$ cat config.mk
export PLATFORM = asap7
export DESIGN_NAME = sw_lap_ctl
export DESIGN_NICKNAME = d
export VERILOG_FILES = /design/src/rtl/sw_lap_ctl.sv
export SDC_FILE = /design/constraint.sdc
export NUM_CORES = 1
export LEC_CHECK = 0
export BUFFER_PORTS_ARGS = -buffer_cell BUFx2_ASAP7_75t_R
export CAP_MARGIN = 20
export CORE_UTILIZATION = 50
export CORNER = WC
export DETAILED_ROUTE_END_ITERATION = 6
export PLACE_DENSITY = 0.76
export SLEW_MARGIN = 40
export SYNTH_ARGS = -nofsm -noshare
export SYNTH_HDL_FRONTEND = slang
export SYNTH_SLANG_ARGS = --single-unit
$ cat constraint.sdc
# times in ps, capacitances in fF
create_clock -name clk -period 1030 [get_ports clk]
set_clock_uncertainty 15 [all_clocks]
set_input_delay 309 -clock clk [delete_from_list [all_inputs] [get_ports clk]]
set_output_delay 309 -clock clk [all_outputs]
set_load 0.5 [all_outputs]
$ cat src/rtl/sw_lap_ctl.sv
// sw_lap_ctl: stopwatch / countdown timer with a lap-capture FIFO.
// A one-hot FSM (IDLE, COUNTING, PAUSED, DONE) drives a registered time
// counter. Laps are snapshots of the counter pushed into a small FIFO.
// Any return to IDLE flushes the FIFO and its sticky overflow flag.
module sw_lap_ctl #(
    parameter int WIDTH      = 16,
    parameter int DEPTH      = 4,
    parameter int COUNT_DOWN = 0
) (
    input  logic                       clk,
    input  logic                       reset,
    input  logic                       tick,
    input  logic                       trig,
    input  logic                       split,
    input  logic [WIDTH-1:0]           preset,
    output logic [WIDTH-1:0]           count,
    output logic                       running,
    output logic                       paused,
    output logic                       done,
    output logic [WIDTH-1:0]           lap_data,
    output logic                       lap_valid,
    input  logic                       lap_rd,
    output logic [$clog2(DEPTH):0]     lap_count,
    output logic                       lap_overflow
);

    localparam int PW = $clog2(DEPTH);
    localparam int CW = PW + 1;

    localparam logic [WIDTH-1:0] TIME_ONE = WIDTH'(1);
    localparam logic [PW-1:0]    PTR_ONE  = PW'(1);
    localparam logic [CW-1:0]    CNT_ONE  = CW'(1);
    localparam logic [CW-1:0]    CNT_FULL = CW'(DEPTH);

    typedef enum logic [3:0] {
        IDLE     = 4'b0001,
        COUNTING = 4'b0010,
        PAUSED   = 4'b0100,
        DONE     = 4'b1000
    } state_t;

    state_t state_q;
    state_t state_d;

    logic             expire;
    logic             capture;
    logic             pop;
    logic             full;
    logic             do_push;
    logic             ovf_set;
    logic             clear;
    logic [PW-1:0]    wr_ptr;
    logic [PW-1:0]    rd_ptr;
    logic [WIDTH-1:0] lap_mem [DEPTH];

    // A down-counting tick that would leave count at zero ends the run
    assign expire  = (COUNT_DOWN != 0) && (state_q == COUNTING) && tick && (count == TIME_ONE);

    // Lap requests are honoured only while counting, and trig takes precedence
    assign capture = (state_q == COUNTING) && split && !trig;
    assign pop     = lap_rd && lap_valid;
    assign full    = (lap_count == CNT_FULL);
    assign do_push = capture && (!full || pop);
    assign ovf_set = capture && full && !pop;
    assign clear   = (state_d == IDLE);

    // State register
    always_ff @(posedge clk or negedge reset) begin
        if (!reset) begin
            state_q <= IDLE;
        end else begin
            state_q <= state_d;
        end
    end

    // Next-state logic; expiry beats a same-cycle trig so DONE always sees count=0
    always_comb begin
        state_d = state_q;
        unique case (state_q)
            IDLE: begin
                if (trig) begin
                    if ((COUNT_DOWN != 0) && (preset == '0)) begin
                        state_d = DONE;
                    end else begin
                        state_d = COUNTING;
                    end
                end
            end
            COUNTING: begin
                if (expire) begin
                    state_d = DONE;
                end else if (trig) begin
                    state_d = PAUSED;
                end
            end
            PAUSED: begin
                if (trig) begin
                    state_d = COUNTING;
                end else if (split) begin
                    state_d = IDLE;
                end
            end
            DONE: begin
                if (trig || split) begin
                    state_d = IDLE;
                end
            end
            default: state_d = IDLE;
        endcase
    end

    // Status outputs decode from the state register only
    always_comb begin
        running = (state_q == COUNTING);
        paused  = (state_q == PAUSED);
        done    = (state_q == DONE);
    end

    // Time counter: load in IDLE, step on tick while counting, hold when paused
    always_ff @(posedge clk or negedge reset) begin
        if (!reset) begin
            count <= '0;
        end else begin
            unique case (state_q)
                IDLE: begin
                    if (COUNT_DOWN != 0) begin
                        count <= preset;
                    end else begin
                        count <= '0;
                    end
                end
                COUNTING: begin
                    if (tick) begin
                        if (COUNT_DOWN == 0) begin
                            count <= count + TIME_ONE;
                        end else if (count != '0) begin
                            count <= count - TIME_ONE;
                        end
                    end
                end
                PAUSED: begin
                    count <= count;
                end
                DONE: begin
                    count <= '0;
                end
                default: count <= '0;
            endcase
        end
    end

    // Lap FIFO control: pointers, occupancy and sticky overflow
    always_ff @(posedge clk or negedge reset) begin
        if (!reset) begin
            wr_ptr       <= '0;
            rd_ptr       <= '0;
            lap_count    <= '0;
            lap_overflow <= 1'b0;
        end else if (clear) begin
            wr_ptr       <= '0;
            rd_ptr       <= '0;
            lap_count    <= '0;
            lap_overflow <= 1'b0;
        end else begin
            if (do_push) begin
                wr_ptr <= wr_ptr + PTR_ONE;
            end
            if (pop) begin
                rd_ptr <= rd_ptr + PTR_ONE;
            end
            if (do_push && !pop) begin
                lap_count <= lap_count + CNT_ONE;
            end else if (pop && !do_push) begin
                lap_count <= lap_count - CNT_ONE;
            end
            if (ovf_set) begin
                lap_overflow <= 1'b1;
            end
        end
    end

    // Lap storage captures the pre-tick count; contents are meaningless while empty
    always_ff @(posedge clk) begin
        if (do_push && !clear) begin
            lap_mem[wr_ptr] <= count;
        end
    end

    assign lap_data  = lap_mem[rd_ptr];
    assign lap_valid = (lap_count != '0);

endmodule

Word level (Yosys, flattened, before mapping) --
Memories as Yosys holds them, arrays and structs flattened. Cells that the tools add are included.
Storage, ports and cells: bits in registers 28, bits in writable memories 64, input port bits 22, word-level logic and storage cells 61, memories kept 1
Memories:
- lap_mem | depth 4, width 16, rd ports 1, clocked after memory_dff 0, write ports 1, RTL line 54 | logic [WIDTH-1:0] lap_mem [DEPTH];
Operators by class: add/subtract/negate cells 5, equality and inequality tests 7, muxes and demuxes 19, bitwise operators 1, reductions and logical operators 22
Operators by type and width (number):
- $pmux W16 S2 | 1
- $mux W4 | 5
- $add A16 B1 Y16 const B | 1
- $mux W16 | 1
- $pmux W4 S4 | 1
- $logic_and A1 B1 Y1 | 9
- $mux W3 | 3
- $eq A4 B1 Y1 const B | 2
- $mux W2 | 4
- $reduce_bool A2 Y1 | 3
- $reduce_bool A3 Y1 | 2
- $logic_not A1 Y1 | 5
- $add A2 B1 Y2 const B | 2
- $eq A4 B2 Y1 const B | 1
- $eq A4 B3 Y1 const B | 1
- $eq A4 B4 Y1 const B | 1
- $mux W1 | 4
- $add A3 B1 Y3 const B | 1
- $eq A3 B3 Y1 const B | 1
- $sub A3 B1 Y3 const B | 1
- $logic_or A1 B1 Y1 | 2
- $ne A2 B2 Y1 const B | 1
- $reduce_and A2 Y1 | 1
- $not A1 Y1 | 1

Longest topological paths before layout --
word-level depth 9, depth in mapped cells 9, gate-level depth less buffers 5

Worst setup path before layout --
Ideal clock, no wire load.
path kind input to register, start point input split, end point memory lap_mem[1][2], setup time 28.6 ps, arrival time 607.5 ps, data required time 986.4 ps, path slack 378.9 ps, cell stages on the path 7, cells stage by stage INVx1 OR5x1 BUFx6f OR4x2 BUFx6f NAND2x1 OA21x2
Between the ends: word-level cells in the longest chain between the ends 8, elaborated cells on any way between the ends 13
Ends and longest elaborated chain:
- start, declared | RTL line 14 | input logic split,
- $mux W4 or $logic_or A1 B1 Y1 (tied branches) | RTL line 99, 104
- $mux W4, on equally long branches | RTL line 97, 104
- $pmux W4 S4 | RTL line 79 | unique case (state_q)
- $eq A4 B1 Y1 | RTL line 65 | assign clear = (state_d == IDLE);
- $logic_not A1 Y1 | RTL line 184 | if (do_push && !clear) begin
- $logic_and A1 B1 Y1 (*) | RTL line 184
- $mux W1 (*) | RTL line 184
- $mux W1 (not written as such) (*) | RTL line 185 | lap_mem[wr_ptr] <= count;
- end, declared | RTL line 54
Mark *: on every way between the ends. The rest lies on a longest branch, timed or not.

Worst setup path in the final report --
start point register rd_ptr[1], end point output lap_data[13]
Between the ends: word-level cells in the longest chain between the ends 1
Ends and longest elaborated chain:
- start, declared | RTL line 53 | logic [PW-1:0] rd_ptr;
- start signal, assigned | RTL line 169 | rd_ptr <= rd_ptr + PTR_ONE;
- $mem_v2 Z4 W16
- end, declared | RTL line 20 | output logic [WIDTH-1:0] lap_data,
Every way passes these cells.

==> impl_metrics.env <==
export IMPL_cap_violations=0
export IMPL_syn_to_final_growth_pct=11.56
export IMPL_gp_congestion=0.5185
export IMPL_port_buffers=45
export IMPL_finalHoldViolCount=0
export IMPL_fin_crit_sh_pct=72.97
export IMPL_ioPinCount=62
export IMPL_grt_max_degree=67
export IMPL_vdd_drop_max_v=0.001252
export IMPL_setup_violations=0
export IMPL_routed_wirelength_um=1169
export IMPL_nets=611
export IMPL_cts_tree="built"
export IMPL_yosys_area_share_simple_pct=23.04
export IMPL_core_area_um2=131.7
export IMPL_slew_headroom_pct=42.80
export IMPL_power_density_nw_per_um2=2876
export IMPL_yosys_warnings=1
export IMPL_hold_depth=1
export IMPL_cp_max_fo=17
export IMPL_route_detailed_drc=0
export IMPL_hpwl_um=837.8
export IMPL_tightest_slew_ps=183.0
export IMPL_max_freq_mhz=1331
export IMPL_synth_comb_area_leader="compound AO/OA/AOI/OAI gates"
export IMPL_yosysSeqAreaShare_pct=42.99
export IMPL_netlist_area_um2=68.10
export IMPL_slew_viol_final=0
export IMPL_vias=4570
export IMPL_synthAdderAreaFrac_pct=0
export IMPL_htreeDepth=3
export IMPL_wl_per_cell_um=1.724
export IMPL_leakagePower_nw=914.8
export IMPL_clock_root_buffer="BUFx4"
export IMPL_drt_first_pass_iters=4
export IMPL_dieHeight_um=13.67
export IMPL_syn_inst=526
export IMPL_postCtsHoldBufs=0
export IMPL_hp_class="reg -> reg"
export IMPL_drive_gt1_share_pct=31.48
export IMPL_fill_cells=673
export IMPL_numClockSinks=92
export IMPL_diodes=0
export IMPL_critical_path_class="reg -> out"
export IMPL_rsz0062_at_grt="false"
export IMPL_grt_overflow_total=0
export IMPL_grt_pass1_wl_um=1913
export IMPL_first_global_vias=4162
export IMPL_start_util_pct=51.73
export IMPL_whs_ps=75.78
export IMPL_via_per_inst=6.740
export IMPL_synth_compound_area_share_pct=23.70
export IMPL_status="complete, no violations"
export IMPL_syn_avg_cell_area_um2=0.1295
export IMPL_critPathCaptureType="output pin"
export IMPL_synth_xor_area_share_pct=0.2355
export IMPL_rows=42
export IMPL_min_period_ps=751.5
export IMPL_worst_ep_required_time_ps=706
export IMPL_finalSetupTns_ps=0
export IMPL_cts_made_buffers=9
export IMPL_fp_dieArea_um2=186.9
export IMPL_path_clk_slew_ps=42
export IMPL_cts_resized=0
export IMPL_cts_max_path_buffers=2
export IMPL_clk_latency_ps=97
export IMPL_cts_setup_buffers=0
export IMPL_worstPathArrival_ps=428
export IMPL_drtIter0Drc=77
export IMPL_ys_types=31
export IMPL_ys_ff_latch=92
export IMPL_drtAntennaViolNets=0
export IMPL_fp_dieW_um=13.67
export IMPL_grt_use_total_pct=7.989
export IMPL_start_kind="flip-flop"
export IMPL_rr_worst_depth=8
path summary, 6_finish.rpt:
| path | from | slack, ps | endpoint |
|---|---|---|---|
| setup / recovery | rd_ptr[1] | 278 | lap_data[13] |
| hold reg to reg | count[12] | 76 | count[12] |
| min in group asynchronous | reset | 187 | rd_ptr[1] |
| max in group asynchronous | reset | 710 | count[6] |
| hold / removal | count[12] | 76 | count[12] |
| setup reg to reg | state_q[2] | 443 | lap_mem[3][8] |
layer usage:
layer | track usage, % | wire length, um | up-vias
M1 | - | - | 1830
M2 | 18.36 | 457 | 2479
M3 | 15.54 | 568 | 223
M4 | 2.720 | 108 | 38
M5 | 2.592 | 34 | 0
M6 | 0 | 0 | 0
M7 | 0 | 0 | -
per-stage QoR:
step	utilization (%)	setup WS, ps	area (um2)	total power (W)	std cells
global placement	54.25	221.5	71.43	0.0001631	648
finish	57.71	278.5	75.98	0.0002185	678
detailed placement	55.45	264.6	73.00	0.0001647	660
floorplan	-	378.9	69.28	0.0001521	553
CTS	57.22	252.1	75.33	0.0002195	676
global route	57.71	254.7	75.98	0.0002268	678
Yosys cell counts:
cell         count  area (um2)
AND2x2           8      0.6998
AO31x2           4      0.9331
XNOR2x2          1      0.1604
BUFx3            5      0.4374
DFFASRHQNx1     28       10.61
OR4x1            4      0.4082
OA211x2         20       2.333
OR2x2            5      0.4374
OAI21x1          7      0.8165
BUFx4f           3      0.3499
AO32x1           1      0.1166
AND4x1           4      0.4082
AO21x1          47       4.112
AO221x1          1      0.1458
AOI21x1          6      0.6998
OA21x2          67       6.838
BUFx6f           8       1.166
AND3x1          14       1.225
NAND2x2          1      0.1458
TIEHIx1          1     0.04374
NAND2x1         90       7.873
INVx1           67       2.931
NOR2x1          22       1.925
BUFx2           19       1.385
OAI22x1          1      0.1458
OR4x2            3      0.3499
DFFHQNx1        64       18.66
OR5x1            3      0.3499
AND5x1           4      0.4666
BUFx12f          2      0.5249
OR3x1           16       1.400
registers in the layout, indices dropped and copies added (netlist names):
name          count
count            16
lap_count         3
lap_mem          64
lap_overflow      1
rd_ptr            2
state_q           4
wr_ptr            2
cell type report:
type	count	area, um2	area share [%]
Tie cell	28	1.225	1.612
Timing Repair Buffer	62	5.774	7.599
Sequential cell	92	29.28	38.53
Clock buffer	14	1.910	2.514
Multi-Input combinational cell	329	31.99	42.10
Clock inverter	2	0.4228	0.5565
Tap cell	84	2.449	3.224
Inverter	67	2.931	3.857
report_power, final:
part,internal [W],switching [W]
combinational,0.0000366,0.0000260
clock,0.0000283,0.0000283
sequential,0.0000890,0.00000950
total,0.000154,0.0000638
cells by family after synthesis:
group | Yosys count
buf+inv | 104
compound gates | 154
xor+xnor | 1
flops | 92
simple gates | 174
other cells | 1
critical path, stage by stage (launching register included):
cell and delay [ps]:
DFFASRHQNx1 93, INVx1 72, OA211x2 94, AO21x1 40, BUFx2 32
placed cells by master, fill, tap and decap left out, drive strengths merged, types with 7 or more instances in the layout:
master / n
TIEHI: 28
NAND2: 91
OAI21: 7
DFFHQN: 64
AO21: 47
AND3: 14
NOR2: 22
DFFASRHQN: 28
INV: 68
BUF: 76
OA211: 20
AND2: 8
OR4: 7
OR3: 16
OA21: 67
No activity file was read; power rests on OpenSTA's default activity.
